File: src/rtl/rv32i_multicycle_control_if.sv
// rtl/rv32i_multicycle_control_if.sv - control/datapath/memory signal bundle for the multi-cycle RV32I controller
interface rv32i_multicycle_control_if;
    logic [6:0] opcode;
    logic [2:0] func3;
    logic       zero;
    logic       lt;
    logic       ltu;
    logic       mem_ready;
    logic       mem_req;
    logic       mem_we;
    logic       iord;
    logic       ir_write;
    logic       pc_write;
    logic [1:0] pc_src;
    logic [1:0] alu_src_a;
    logic [1:0] alu_src_b;
    logic [2:0] ALUOp;
    logic       reg_write;
    logic [1:0] result_src;

    modport master (
        input  opcode, func3, zero, lt, ltu, mem_ready,
        output mem_req, mem_we, iord, ir_write, pc_write, pc_src,
               alu_src_a, alu_src_b, ALUOp, reg_write, result_src
    );

    modport slave (
        output opcode, func3, zero, lt, ltu, mem_ready,
        input  mem_req, mem_we, iord, ir_write, pc_write, pc_src,
               alu_src_a, alu_src_b, ALUOp, reg_write, result_src
    );
endinterface

File: src/rtl/rv32i_multicycle_control.sv
// rtl/rv32i_multicycle_control.sv - main FSM sequencing fetch/decode/execute/memory/write-back for RV32I
module rv32i_multicycle_control #(
    parameter int CNT_W = 32
) (
    input  logic                        clk,
    input  logic                        rst_n,
    rv32i_multicycle_control_if.master  bus,
    output logic                        retire,
    output logic [CNT_W-1:0]            retire_cnt,
    output logic                        illegal
);

    typedef enum logic [3:0] {
        IDLE, FETCH, DECODE, MEMADR, MEMRD, MEMWB, MEMWR, EXR,
        EXI, ALUWB, BRANCH, JAL, JALR, LUI, AUIPC, TRAP
    } state_t;

    localparam logic [6:0] OP_LOAD   = 7'b0000011;
    localparam logic [6:0] OP_STORE  = 7'b0100011;
    localparam logic [6:0] OP_R      = 7'b0110011;
    localparam logic [6:0] OP_I      = 7'b0010011;
    localparam logic [6:0] OP_BRANCH = 7'b1100011;
    localparam logic [6:0] OP_JAL    = 7'b1101111;
    localparam logic [6:0] OP_JALR   = 7'b1100111;
    localparam logic [6:0] OP_LUI    = 7'b0110111;
    localparam logic [6:0] OP_AUIPC  = 7'b0010111;

    state_t state, state_nxt;
    logic   taken;

    always_ff @(posedge clk or negedge rst_n) begin
        if (!rst_n) begin
            state <= IDLE;
        end else begin
            state <= state_nxt;
        end
    end

    always_ff @(posedge clk or negedge rst_n) begin
        if (!rst_n) begin
            retire_cnt <= '0;
        end else if (retire) begin
            retire_cnt <= retire_cnt + CNT_W'(1);
        end
    end

    // funct3 010/011 are not RV32I branches and simply fall through
    always_comb begin
        taken = 1'b0;
        case (bus.func3)
            3'b000:  taken = bus.zero;
            3'b001:  taken = !bus.zero;
            3'b100:  taken = bus.lt;
            3'b101:  taken = !bus.lt;
            3'b110:  taken = bus.ltu;
            3'b111:  taken = !bus.ltu;
            default: taken = 1'b0;
        endcase
    end

    always_comb begin
        state_nxt      = state;
        bus.mem_req    = 1'b0;
        bus.mem_we     = 1'b0;
        bus.iord       = 1'b0;
        bus.ir_write   = 1'b0;
        bus.pc_write   = 1'b0;
        bus.pc_src     = 2'b00;
        bus.alu_src_a  = 2'b00;
        bus.alu_src_b  = 2'b00;
        bus.ALUOp      = 3'b000;
        bus.reg_write  = 1'b0;
        bus.result_src = 2'b00;
        retire         = 1'b0;
        illegal        = 1'b0;

        case (state)
            IDLE: begin
                state_nxt = FETCH;
            end
            FETCH: begin
                bus.mem_req   = 1'b1;
                bus.alu_src_b = 2'b01;
                if (bus.mem_ready) begin
                    bus.ir_write = 1'b1;
                    bus.pc_write = 1'b1;
                    state_nxt    = DECODE;
                end
            end
            DECODE: begin
                bus.alu_src_a = 2'b10;
                bus.alu_src_b = 2'b10;
                case (bus.opcode)
                    OP_LOAD, OP_STORE: state_nxt = MEMADR;
                    OP_R:              state_nxt = EXR;
                    OP_I:              state_nxt = EXI;
                    OP_BRANCH:         state_nxt = BRANCH;
                    OP_JAL:            state_nxt = JAL;
                    OP_JALR:           state_nxt = JALR;
                    OP_LUI:            state_nxt = LUI;
                    OP_AUIPC:          state_nxt = AUIPC;
                    default:           state_nxt = TRAP;
                endcase
            end
            MEMADR: begin
                bus.alu_src_a = 2'b01;
                bus.alu_src_b = 2'b10;
                state_nxt     = (bus.opcode == OP_LOAD) ? MEMRD : MEMWR;
            end
            MEMRD: begin
                bus.mem_req = 1'b1;
                bus.iord    = 1'b1;
                if (bus.mem_ready) begin
                    state_nxt = MEMWB;
                end
            end
            MEMWB: begin
                bus.reg_write  = 1'b1;
                bus.result_src = 2'b01;
                retire         = 1'b1;
                state_nxt      = FETCH;
            end
            MEMWR: begin
                bus.mem_req = 1'b1;
                bus.mem_we  = 1'b1;
                bus.iord    = 1'b1;
                if (bus.mem_ready) begin
                    retire    = 1'b1;
                    state_nxt = FETCH;
                end
            end
            EXR: begin
                bus.alu_src_a = 2'b01;
                bus.ALUOp     = 3'b010;
                state_nxt     = ALUWB;
            end
            EXI: begin
                bus.alu_src_a = 2'b01;
                bus.alu_src_b = 2'b10;
                bus.ALUOp     = 3'b011;
                state_nxt     = ALUWB;
            end
            ALUWB: begin
                bus.reg_write = 1'b1;
                retire        = 1'b1;
                state_nxt     = FETCH;
            end
            BRANCH: begin
                bus.alu_src_a = 2'b01;
                bus.ALUOp     = 3'b001;
                bus.pc_src    = 2'b01;
                bus.pc_write  = taken;
                retire        = 1'b1;
                state_nxt     = FETCH;
            end
            JAL: begin
                bus.reg_write  = 1'b1;
                bus.result_src = 2'b10;
                bus.pc_write   = 1'b1;
                bus.pc_src     = 2'b01;
                retire         = 1'b1;
                state_nxt      = FETCH;
            end
            JALR: begin
                bus.alu_src_a  = 2'b01;
                bus.alu_src_b  = 2'b10;
                bus.pc_src     = 2'b10;
                bus.pc_write   = 1'b1;
                bus.reg_write  = 1'b1;
                bus.result_src = 2'b10;
                retire         = 1'b1;
                state_nxt      = FETCH;
            end
            LUI: begin
                bus.alu_src_b = 2'b10;
                bus.ALUOp     = 3'b100;
                state_nxt     = ALUWB;
            end
            AUIPC: begin
                bus.alu_src_a = 2'b10;
                bus.alu_src_b = 2'b10;
                state_nxt     = ALUWB;
            end
            TRAP: begin
                illegal = 1'b1;
            end
            default: begin
                state_nxt = IDLE;
            end
        endcase
    end

endmodule

File: src/flat_wrapper.sv
// flat-port wrapper written by rule: the top's interface ports become plain ports
module rv32i_multicycle_control_flat 
#(
    parameter int CNT_W = 32
)
  (clk, rst_n, retire, retire_cnt, illegal, bus_opcode, bus_func3, bus_zero, bus_lt, bus_ltu, bus_mem_ready, bus_mem_req, bus_mem_we, bus_iord, bus_ir_write, bus_pc_write, bus_pc_src, bus_alu_src_a, bus_alu_src_b, bus_ALUOp, bus_reg_write, bus_result_src);
  rv32i_multicycle_control_if bus_i ();
  input  logic clk;
  input  logic rst_n;
  output logic retire;
  output logic [CNT_W-1:0] retire_cnt;
  output logic illegal;
  input wire logic [$bits(bus_i.opcode)-1:0] bus_opcode;
  input wire logic [$bits(bus_i.func3)-1:0] bus_func3;
  input wire logic [$bits(bus_i.zero)-1:0] bus_zero;
  input wire logic [$bits(bus_i.lt)-1:0] bus_lt;
  input wire logic [$bits(bus_i.ltu)-1:0] bus_ltu;
  input wire logic [$bits(bus_i.mem_ready)-1:0] bus_mem_ready;
  output wire logic [$bits(bus_i.mem_req)-1:0] bus_mem_req;
  output wire logic [$bits(bus_i.mem_we)-1:0] bus_mem_we;
  output wire logic [$bits(bus_i.iord)-1:0] bus_iord;
  output wire logic [$bits(bus_i.ir_write)-1:0] bus_ir_write;
  output wire logic [$bits(bus_i.pc_write)-1:0] bus_pc_write;
  output wire logic [$bits(bus_i.pc_src)-1:0] bus_pc_src;
  output wire logic [$bits(bus_i.alu_src_a)-1:0] bus_alu_src_a;
  output wire logic [$bits(bus_i.alu_src_b)-1:0] bus_alu_src_b;
  output wire logic [$bits(bus_i.ALUOp)-1:0] bus_ALUOp;
  output wire logic [$bits(bus_i.reg_write)-1:0] bus_reg_write;
  output wire logic [$bits(bus_i.result_src)-1:0] bus_result_src;
  assign bus_i.opcode = bus_opcode;
  assign bus_i.func3 = bus_func3;
  assign bus_i.zero = bus_zero;
  assign bus_i.lt = bus_lt;
  assign bus_i.ltu = bus_ltu;
  assign bus_i.mem_ready = bus_mem_ready;
  assign bus_mem_req = bus_i.mem_req;
  assign bus_mem_we = bus_i.mem_we;
  assign bus_iord = bus_i.iord;
  assign bus_ir_write = bus_i.ir_write;
  assign bus_pc_write = bus_i.pc_write;
  assign bus_pc_src = bus_i.pc_src;
  assign bus_alu_src_a = bus_i.alu_src_a;
  assign bus_alu_src_b = bus_i.alu_src_b;
  assign bus_ALUOp = bus_i.ALUOp;
  assign bus_reg_write = bus_i.reg_write;
  assign bus_result_src = bus_i.result_src;
  rv32i_multicycle_control #(.CNT_W(CNT_W)) u_core (.clk(clk), .rst_n(rst_n), .bus(bus_i), .retire(retire), .retire_cnt(retire_cnt), .illegal(illegal));
endmodule
File: config.mk
export PLATFORM = ihp-sg13g2
export DESIGN_NAME = rv32i_multicycle_control_flat
export DESIGN_NICKNAME = d
export VERILOG_FILES = /design/src/rtl/rv32i_multicycle_control_if.sv /design/src/rtl/rv32i_multicycle_control.sv /design/src/flat_wrapper.sv
export SDC_FILE = /design/constraint.sdc
export NUM_CORES = 1
export LEC_CHECK = 0
export BUFFER_PORTS_ARGS = -buffer_cell sg13g2_buf_4
export CORE_MARGIN = 20
export CORE_UTILIZATION = 35
export CTS_BUF_LIST = sg13g2_buf_16
export DETAILED_ROUTE_END_ITERATION = 10
export HOLD_SLACK_MARGIN = 0.08
export PLACE_DENSITY = 0.68
export SYNTH_ARGS = -nofsm -noshare
export SYNTH_HDL_FRONTEND = slang
export SYNTH_SLANG_ARGS = --single-unit
File: constraint.sdc
create_clock -name clk -period 1.4 [get_ports clk]
set_input_delay 0.28 -clock clk [delete_from_list [all_inputs] [get_ports clk]]
set_output_delay 0.28 -clock clk [all_outputs]
set_load 0.03 [all_outputs]
Yosys cells after proc, flatten, opt, wreduce, memory -nomap -nowiden
Index checks and enable logic that the tools add are counted.
{"block": "classes", "mul": 0, "n_reduce_logical": 19, "addsub": 1, "order_cmp": 0, "n_div": 0, "n_eq_ne": 32, "bitwise_logic": 0, "mux": 21, "n_shift": 0}
{"op": "32-bit by 1-bit adder with 32-bit output (second input constant)", "count": 1}
{"op": "4-bit == test (second input constant)", "count": 8}
{"op": "4-bit one-hot mux with 8 select lines", "count": 1}
{"op": "4-bit one-hot mux with 7 select lines", "count": 1}
{"op": "7-bit by 6-bit == test with 1-bit output (second input constant)", "count": 3}
{"op": "7-bit == test (second input constant)", "count": 3}
{"op": "4-bit by 3-bit == test with 1-bit output (second input constant)", "count": 4}
{"op": "2-bit one-hot mux with 2 select lines", "count": 4}
{"op": "7-bit by 5-bit == test with 1-bit output (second input constant)", "count": 2}
{"op": "3-bit == test (second input constant)", "count": 4}
{"op": "4-bit 2-to-1 mux", "count": 3}
{"op": "3-bit one-hot mux with 4 select lines", "count": 1}
{"op": "6-bit OR reduction", "count": 2}
{"op": "2-bit OR reduction", "count": 5}
{"op": "5-bit OR reduction", "count": 2}
{"op": "4-bit by 2-bit == test with 1-bit output (second input constant)", "count": 2}
{"op": "4-bit OR reduction", "count": 2}
{"op": "7-bit by 2-bit == test with 1-bit output (second input constant)", "count": 1}
{"op": "1-bit 2-to-1 mux", "count": 7}
{"op": "7-bit nonzero test", "count": 1}
{"op": "2-bit != test (second input constant)", "count": 3}
{"op": "1-bit one-hot mux with 6 select lines", "count": 1}
{"op": "4-bit by 1-bit == test with 1-bit output (second input constant)", "count": 1}
{"op": "4-bit logical NOT", "count": 1}
{"op": "other kinds (8)", "count": 10}
{"block": "word_totals", "ramBits": 0, "output_inout_bits": 51, "mem_bits_ro": 0, "word_cells": 75, "in_bits": 16, "latchBits": 0, "regBits": 36, "memories": 0}

Depth between registers and ports, before layout
Gate-level depths: netlist of run 1.
{"block": "depth", "word_depth": 4, "depth_mapped": 8, "mapped_depth_nobuf": 6}

Worst setup path after synthesis of run 1
OpenSTA, ideal clock, no wires.
{"block": "synth_timing", "kind": "reg-to-output", "start": "reg u_core.state[3]", "end": "out bus_pc_write", "setup_slack_ns": 0.032, "required_ns": 1.120, "t_arrival_ns": 1.088, "n_path_buf": 1, "stages_incl_launch_ff": 6, "path_cell_list": "dfrbpq_1 -> buf_2 -> or2_1 -> nor2_1 -> and2_1 -> or3_1"}
{"block": "synth_via", "elab_chain_len": 3, "word_cells_on_any_way": 6, "cone_classes": "eq/ne (4); mux (1); reduce/logical (1)"}
{"element": "from (decl)", "line_no": "rv32i_multicycle_control.sv:28", "rtl": "state_t state, state_nxt;"}
{"element": "from (signal assigned)", "line_no": "rv32i_multicycle_control.sv:35", "rtl": "state <= state_nxt;"}
{"element": "4-bit == test", "line_no": "rv32i_multicycle_control.sv:77", "rtl": "case (state)"}
{"element": "2-bit OR reduction (no line)"}
{"element": "1-bit one-hot mux with 3 select lines *", "line_no": "rv32i_multicycle_control.sv:77"}
{"element": "to (decl)", "line_no": "flat_wrapper.sv:23", "rtl": "output wire logic [$bits(bus_i.pc_write)-1:0] bus_pc_write;"}
Mark *: on every way between the ends. The rest lies on a longest branch, timed or not.

Worst setup path after layout of run 1
Ends and elaborated chain as after synthesis.

==> impl_metrics.json, run 1 <==
{
  "status": "finished, final reports clean",
  "netlist_instances": 240,
  "yosysMostFrequentCell": "dfrbpq_1",
  "gp_congestion": 0.513,
  "max_freq_mhz": 745,
  "dieArea_um2": 21300,
  "area.growth.synth_to_final_pct": 38.5,
  "finalCritPeriodShare_pct": 95.9,
  "drv_fanout": 0,
  "design_area_um2": 5450,
  "vias": 1916,
  "rsz0062_at_grt": "true",
  "grt_max_degree": 9,
  "ys_seq_area_share_pct": 44.8,
  "grt_antenna_before_repair": 0,
  "power_frac_seq_pct": 37.0,
  "nets": 346,
  "r2r_cells": 7,
  "core_um2": 10800,
  "die_h_um": 146,
  "worstSetupPathType": "reg -> out",
  "placed_area_um2": 4970,
  "first_pass_iters": 4,
  "n_tap_cell": 0,
  "cts_tree": "done",
  "hold_ws_ns": 0.277,
  "grt_first_pass_wirelength_um": 13000,
  "hp-start": "u_core.retire_cnt[31]",
  "slew_headroom_pct": 87.1,
  "wl_per_cell_um": 25.1,
  "grt_pass1_vias": 2005,
  "tns_ns": 0,
  "setup_viol": 0,
  "p_comb_share_pct": 35.2,
  "yosys.area.top_type_share_pct": 44.8,
  "clk_path_buf_depth": 2,
  "drive_above_1_share_pct": 32.5,
  "io_buffers": 66,
  "power.density_nw_per_um2": 842,
  "vdd_drop_max_uv": 6180,
  "grt_usage_pct": 5.43,
  "ys_top_cells_by_count": "dfrbpq_1, nand2_1, nor2_1, xnor2_1, xor2_1",
  "hold_class": "reg -> reg",
  "maxCapViolCount": 0,
  "synth_area_per_cell_um2": 16.4,
  "crit_path_max_fanout": 6,
  "swShare_pct": 30.2,
  "start_util_pct": 36.5,
  "switchingPower_uw": 1390,
  "cts-buffers-inserted": 9,
  "antenna_cells": 0,
  "yosysTopAreaCell": "dfrbpq_1",
  "ant_nets": 0,
  "start_kind": "register",
  "syn_area_um2": 3940,
  "place_ws_ns": 0.0432,
  "critPathLaunch": "u_core.state[3]",
  "syn-num-nets": 256,
  "drtIter0Drc": 142,
  "p_leak_uw": 0.373,
  "slew_violations": 0,
  "synth_ff_type": "dfrbpq_1",
  "total_power_uw": 4590,
  "cts_setup_buffers": 0,
  "gr-total-overflow": 0,
  "ys_warn_count": 1,
  "totalWireLength_um": 8330,
  "ys_types": 31,
  "vias_per_cell": 5.77,
  "required_ns": 1.12,
  "rows": 27,
  "end_kind": "output port",
  "clock-root-buffer": "buf_16",
  "clk_latency_ns": 0.16,
  "design.portCount": 67,
  "p_clk_share_pct": 27.8,
  "ys_ff_latch": 36,
  "drc_errors": 0,
  "internal_power_uw": 3210,
  "die_w_um": 146,
  "period_minus_slack_ns": 1.34,
  "worst_pin_slew_ns": 0.324,
  "clock-sinks": 36,
  "dp_hpwl_um": 6770,
  "hold_depth": 1,
  "clock_skew_ns": 0.000949,
  "clk_pin_slew_ns": 0.02,
  "synth_area_leaders": "dfrbpq_1, xnor2_1, xor2_1, nand2_1, nor2_1",
  "arrival_ns": 1.06,
  "hold_violations": 0,
  "reg2reg_from": "u_core.state[1]",
  "finalWorstSetupSlack_ns": 0.0581,
  "cts-htree-levels": 3
}
==> worst paths after layout <==
check                                        end  slack, ns
max                                 bus_pc_write       0.06
min                        u_core.retire_cnt[31]       0.28
max reg2reg                u_core.retire_cnt[25]       0.12
min reg2reg                u_core.retire_cnt[31]       0.28
max in group asynchronous  u_core.retire_cnt[25]       0.71
min in group asynchronous  u_core.retire_cnt[31]       0.33
==> flip-flops by register name (all words and copies together) (netlist names) <==
signal,flops
u_core.retire_cnt,32
u_core.state,4
==> cells in the final DEF, fill, tap and decap left out, types with 3 or more instances in the layout <==
| cell type | instances |
|---|---|
| a21oi_1 | 5 |
| a22oi_1 | 5 |
| and2_1 | 11 |
| and4_1 | 5 |
| buf_1 | 11 |
| buf_16 | 9 |
| buf_2 | 9 |
| buf_4 | 70 |
| dfrbpq_1 | 35 |
| inv_1 | 15 |
| nand2_1 | 18 |
| nand2b_1 | 4 |
| nand3_1 | 11 |
| nand3b_1 | 3 |
| nand4_1 | 6 |
| nor2_1 | 16 |
| nor2_2 | 3 |
| nor2b_1 | 5 |
| nor3_1 | 10 |
| nor3_2 | 3 |
| nor4_1 | 5 |
| nor4_2 | 6 |
| o21ai_1 | 11 |
| or2_1 | 4 |
| xnor2_1 | 19 |
| xor2_1 | 17 |
==> through the flow <==
stage / instances / util, %
after floorplan: 240 / -
after global placement: 319 / 46.1
after detailed placement: 319 / 46.1
after CTS: 332 / 50.1
after global routing: 332 / 50.6
final: 332 / 50.6
==> critical path: stages (launching register included) <==
cell and delay [ns]:
dfrbpq_1 0.21, buf_2 0.13, or2_1 0.15, nor2_2 0.09
and2_1 0.13, or3_1 0.09, buf_4 0.10
==> kinds of logic (layout without fill, tap and decap cells) <==
| kind of cell | count (synthesis) | in the layout | share of synthesized area, % |
|---|---|---|---|
| AND/OR/NAND/NOR | 117 | 117 | 29.6 |
| XOR/XNOR | 36 | 36 | 13.3 |
| flip-flops | 36 | 36 | 44.8 |
| AO/OA/AOI/OAI | 25 | 25 | 6.49 |
| buffers and inverters | 24 | 116 | 4.93 |
| multiplexers | 2 | 2 | 0.921 |
==> what timing repair did <==
item / in CTS / in global routing
pin swaps: 0 / 2
hold buffers: 0 / 0
resized for setup: 1 / 16
setup endpoints to repair: 1 / 14
==> layer usage <==
layer   track usage (%)  vias up  wire (um)
Metal5                0        -          0
Metal2             15.2      854       5010
Metal4                0        0        105
Metal3             7.45       19       3220
Metal1                -     1043          -
==> power by group through the flow <==
stage                     combinational (uW)  clock (uW)  sequential [uW]
after detailed placement                1580           0             1700
after global routing                    1760        1330             1710
after CTS                               1590        1300             1690
final                                   1620        1280             1700
after global placement                  1560           0             1700
after floorplan                          916           0             1750
==> cell type report <==
cell class / instances / area (um2)
fillers: 625 / 5320
inverters: 13 / 74.4
flip-flops and latches: 36 / 1770
clock inverters: 4 / 21.8
repair buffers: 90 / 1180
clock buffers: 9 / 408
multi-input cells: 180 / 2010
No activity file was read; power rests on OpenSTA's default activity.
==> run 2, diff against run 1 <==
PLACE_DENSITY = default   (was 0.68)
REMOVE_ABC_BUFFERS = 1   (was default)
==> impl_metrics.json, run 2 (same netlist as run 1, synthesis figures left out) <==
{
  "status": "finished, final reports clean",
  "gp_congestion": 0.544,
  "power_frac_seq_pct": 37.6,
  "design.portCount": 67,
  "antenna_cells": 0,
  "grt_usage_pct": 5.35,
  "crit_path_max_fanout": 2,
  "clock-sinks": 36,
  "switchingPower_uw": 1370,
  "total_power_uw": 4550,
  "power.density_nw_per_um2": 840,
  "drv_fanout": 0,
  "metal4_usage_pct": 0,
  "start_kind": "input port",
  "drive_above_1_share_pct": 29.7,
  "finalCritPeriodShare_pct": 95.7,
  "p_comb_share_pct": 34.1,
  "placed_area_um2": 4950,
  "swShare_pct": 30.1,
  "end_kind": "output port",
  "drtIter0Drc": 102,
  "maxCapViolCount": 0,
  "n_tap_cell": 0,
  "largest_reg_flops": 32,
  "cp_slowest_cell": "mux2_1",
  "grt_pass1_vias": 2029,
  "clock_skew_ns": 0.00208,
  "io_buffers": 66,
  "design_area_um2": 5420,
  "vdd_drop_max_uv": 8910,
  "hold_class": "reg -> reg",
  "internal_power_uw": 3180,
  "cts-buffers-inserted": 9,
  "layout_commonest_cell": "buf_4",
  "critical_path.max_stage_delay_ns": 0.16,
  "clk_latency_ns": 0.16,
  "setup_viol": 0,
  "first_pass_iters": 4,
  "ant_nets": 0,
  "place_ws_ns": 0.0608,
  "hold_violations": 0,
  "crit_chain": "buf_4 -> mux2_1 -> xor2_1 -> a221oi_1 -> nor4_1 -> or3_1 -> buf_4",
  "cts_tree": "done",
  "busiest_layer": "Metal2",
  "dp_hpwl_um": 6540,
  "wl_per_cell_um": 24.0,
  "crit_buf_inv": 2,
  "instances_no_fill": 333,
  "p_leak_uw": 0.371,
  "cts-htree-levels": 3,
  "rsz0062_at_grt": "false",
  "die_w_um": 146,
  "regMostFlops": "u_core.retire_cnt",
  "final_cell_mix": "buf_4, dfrbpq_1, buf_1, xnor2_1",
  "p_clk_share_pct": 28.3,
  "reg.largest.list": "u_core.retire_cnt x32, u_core.state x4",
  "nets": 347,
  "slew_violations": 0,
  "worstSetupPathType": "in -> out",
  "vias": 1892,
  "gr-total-overflow": 0,
  "vias_per_cell": 5.68,
  "totalWireLength_um": 7980,
  "clk_pin_slew_ns": 0.02,
  "required_ns": 1.12,
  "dp_cells": 319,
  "start_util_pct": 36.5,
  "grt_max_degree": 9,
  "tns_ns": 0,
  "period_minus_slack_ns": 1.34,
  "grt_first_pass_wirelength_um": 12900,
  "use_metal2_pct": 13.6,
  "dieArea_um2": 21300,
  "max_freq_mhz": 747,
  "slew_headroom_pct": 88.4,
  "area.growth.synth_to_final_pct": 37.5,
  "core_um2": 10800,
  "grt_antenna_before_repair": 0,
  "die_h_um": 146,
  "critical_path.top_delay_family": "simple AND/OR/NAND/NOR gates",
  "critPathMostFrequentCell": "buf_4",
  "clock-root-buffer": "buf_16",
  "grt_util_metal3_pct": 8.43,
  "rows": 27,
  "clk_path_buf_depth": 2,
  "drc_errors": 0,
  "arrival_ns": 1.06,
  "postCtsHoldBufs": 0,
  "finalWorstSetupSlack_ns": 0.0605,
  "worst_pin_slew_ns": 0.290
}
[run 2: cell count changes in the layout (fill, tap and decap cells not counted), sizes merged]
cell | before | now
buf | 99 | 100
[run 2: repair_timing]
item / CTS / global route
resized for setup: 1 / 9
endpoints found under the setup margin: 1 / 12
gates cloned: 0 / 0
setup buffers: 1 / 0
[run 2: metal layers]
metal   routed length, um  part of all wire, %  vias to the layer above
Metal5                  0                    0                        -
Metal4                 50                 0.63                        0
Metal3               3670                   46                       10
Metal2               4260                   53                      837
Metal1                  -                    -                     1045
[run 2: final cells by class]
type	count	area, um2
timing repair buffer	91	1150
clock inverter	4	21.8
multi-input combinational	180	2000
inverter	13	74.4
fill	648	5360
sequential	36	1770
clock buffer	9	408
[run 2: path summary, 6_finish.rpt]
| kind | cells past startpoint | start | end | slack [ns] |
|---|---|---|---|---|
| max in group asynchronous | 2 | rst_n | u_core.retire_cnt[13] | 0.78 |
| min | 1 | u_core.retire_cnt[31] | u_core.retire_cnt[31] | 0.28 |
| max | 7 | bus_func3[1] | bus_pc_write | 0.06 |
| min in group asynchronous | 1 | rst_n | u_core.retire_cnt[11] | 0.32 |
| min reg2reg | 1 | u_core.retire_cnt[31] | u_core.retire_cnt[31] | 0.28 |
| max reg2reg | 6 | u_core.retire_cnt[6] | u_core.retire_cnt[28] | 0.09 |
[run 2: per-stage QoR]
stage                     utilization (%)  hold slack, ns
after floorplan                         -           0.351
after global placement               46.0           0.274
after detailed placement             46.0           0.283
after CTS                            50.1           0.290
after global routing                 50.3           0.300
final                                50.3           0.284
[run 2: worst register-to-register path, stage delays in order (launching register included)]
cell and delay (ns):
dfrbpq_1 0.21, and4_2 0.23, and4_2 0.21, nand3_1 0.13, buf_2 0.16, nor3_1 0.13
xnor2_1 0.11
[run 2: power by group through the flow]
stage / sequential [uW] / clock (uW) / combinational [uW]
2_1_floorplan: 1820 / 0 / 742
3_3_place_gp: 1710 / 0 / 1530
3_5_place_dp: 1720 / 0 / 1540
4_1_cts: 1710 / 1300 / 1560
5_1_grt: 1730 / 1340 / 1700
6_report: 1710 / 1290 / 1550
==> run 3, diff against run 2 <==
CORE_MARGIN = default   (was 20)
==> impl_metrics.json, run 3 (same netlist as run 1, synthesis figures left out) <==
{
  "crit_chain": "buf_4 -> mux2_1 -> xor2_1 -> a221oi_1 -> nor4_1 -> or3_1 -> buf_4",
  "cts_tree": "done",
  "hold_class": "reg -> reg",
  "start_kind": "input port",
  "drv_fanout": 0,
  "dieArea_um2": 19900,
  "design.portCount": 67,
  "layout_commonest_cell": "buf_4",
  "ff2ff_setup_slack_ns": 0.12,
  "clk_pin_slew_ns": 0.02,
  "core_um2": 10800,
  "regMostFlops": "u_core.retire_cnt",
  "n_tap_cell": 0,
  "cts-htree-levels": 3,
  "clk_path_buf_depth": 2,
  "postCtsHoldBufs": 0,
  "rsz0062_at_grt": "false",
  "drtIter0Drc": 109,
  "cts-buffers-inserted": 9,
  "first_pass_iters": 4,
  "start_util_pct": 36.5,
  "dp_hpwl_um": 6420,
  "vdd_drop_max_uv": 6030,
  "critPathMostFrequentCell": "buf_4",
  "largest_reg_flops": 32,
  "grt_pass1_vias": 1988,
  "wl_per_cell_um": 23.6,
  "dr_wl_metal3_um": 3610,
  "slew_headroom_pct": 87.2,
  "setup_viol": 0,
  "reg.largest.list": "u_core.retire_cnt x32, u_core.state x4",
  "io_buffers": 66,
  "fillers": 644,
  "totalWireLength_um": 7930,
  "grt_max_degree": 9,
  "drc_errors": 0,
  "arrival_ns": 1.06,
  "grt_usage_pct": 5.72,
  "drive_above_1_share_pct": 29.5,
  "hold_violations": 0,
  "rows": 27,
  "crit_path_max_fanout": 2,
  "clock_skew_ns": 0.00199,
  "maxCapViolCount": 0,
  "gr-total-overflow": 0,
  "vias": 1890,
  "design_area_um2": 5450,
  "placed_area_um2": 4980,
  "worstSetupPathType": "in -> out",
  "vias_per_cell": 5.63,
  "period_minus_slack_ns": 1.34,
  "die_w_um": 141,
  "grt_antenna_before_repair": 0,
  "ant_nets": 0,
  "area.growth.synth_to_final_pct": 38.4,
  "max_freq_mhz": 748,
  "power.density_nw_per_um2": 838,
  "antenna_cells": 0,
  "clk_latency_ns": 0.16,
  "clock-root-buffer": "buf_16",
  "end_kind": "output port",
  "gp_congestion": 0.527,
  "postLayoutCoreUtil_pct": 50.6,
  "p_leak_uw": 0.371,
  "status": "finished, final reports clean",
  "critical_path.max_stage_delay_ns": 0.16,
  "cp_slowest_cell": "mux2_1",
  "final_cell_mix": "buf_4, dfrbpq_1, buf_1, nand2_1, xnor2_1",
  "hold_ws_ns": 0.279,
  "required_ns": 1.12,
  "grt_first_pass_wirelength_um": 12800,
  "worst_pin_slew_ns": 0.321,
  "clock-sinks": 36,
  "nets": 350,
  "wl_metal4_um": 32,
  "wl_metal2_um": 4280,
  "die_h_um": 141,
  "slew_violations": 0,
  "finalCritPeriodShare_pct": 95.5
}
==> run 3: changes by cell type in the layout (fill, tap and decap cells not counted), sizes merged <==
cell,delta
buf,+3
==> run 3: area by class of cell <==
| cell class | count | area [um2] | share of cell area (%) |
|---|---|---|---|
| clock inverter | 4 | 21.8 | 0.399 |
| inverter | 13 | 72.6 | 1.33 |
| sequential | 36 | 1770 | 32.4 |
| multi-input combinational | 180 | 2000 | 36.6 |
| timing repair buffer | 94 | 1180 | 21.7 |
| clock buffer | 9 | 408 | 7.49 |
==> run 3: per-stage QoR <==
step | std cells | setup WS [ns] | power [uW] | TNS [ns]
6_report | 336 | 0.0630 | 4570 | 0
4_1_cts | 335 | 0.00514 | 4570 | 0
5_1_grt | 336 | 0.00327 | 4800 | 0
2_1_floorplan | 229 | -0.173 | 2560 | -1.83
3_5_place_dp | 322 | 0.0648 | 3270 | 0
3_3_place_gp | 322 | 0.0724 | 3250 | 0
==> run 3: per-layer routing <==
layer	part of all wire (%)	vias up	GRT usage, %
Metal2	54	838	14.6
Metal3	46	8	8.95
Metal4	0.40	0	0
Metal5	0	-	0
Metal1	-	1044	-
==> run 3: critical path: cells and delay by family <==
family	cells	cell delay (ns)
mux	1	0.16
simple gates	2	0.20
xor+xnor	1	0.10
compound gates	1	0.16
buf+inv	2	0.16
==> run 3: what timing repair did <==
| action | CTS | global route |
|---|---|---|
| endpoints found under the setup margin | 0 | 11 |
| setup buffers | 0 | 1 |
| gates resized for setup | 0 | 11 |
==> run 3: power by group <==
group	total (uW)	switching, uW	internal [uW]
clock network	1290	346	940
logic	1570	906	664
registers	1710	122	1590
total	4570	1370	3190
==> run 3: final timing paths <==
check / from / end / cells after the start
hold / removal: u_core.retire_cnt[31] / u_core.retire_cnt[31] / 1
setup / recovery: bus_func3[1] / bus_pc_write / 7
max in group asynchronous: rst_n / u_core.retire_cnt[12] / 3
setup reg to reg: u_core.retire_cnt[12] / u_core.retire_cnt[29] / 6
min in group asynchronous: rst_n / u_core.retire_cnt[7] / 1
hold reg to reg: u_core.retire_cnt[31] / u_core.retire_cnt[31] / 1
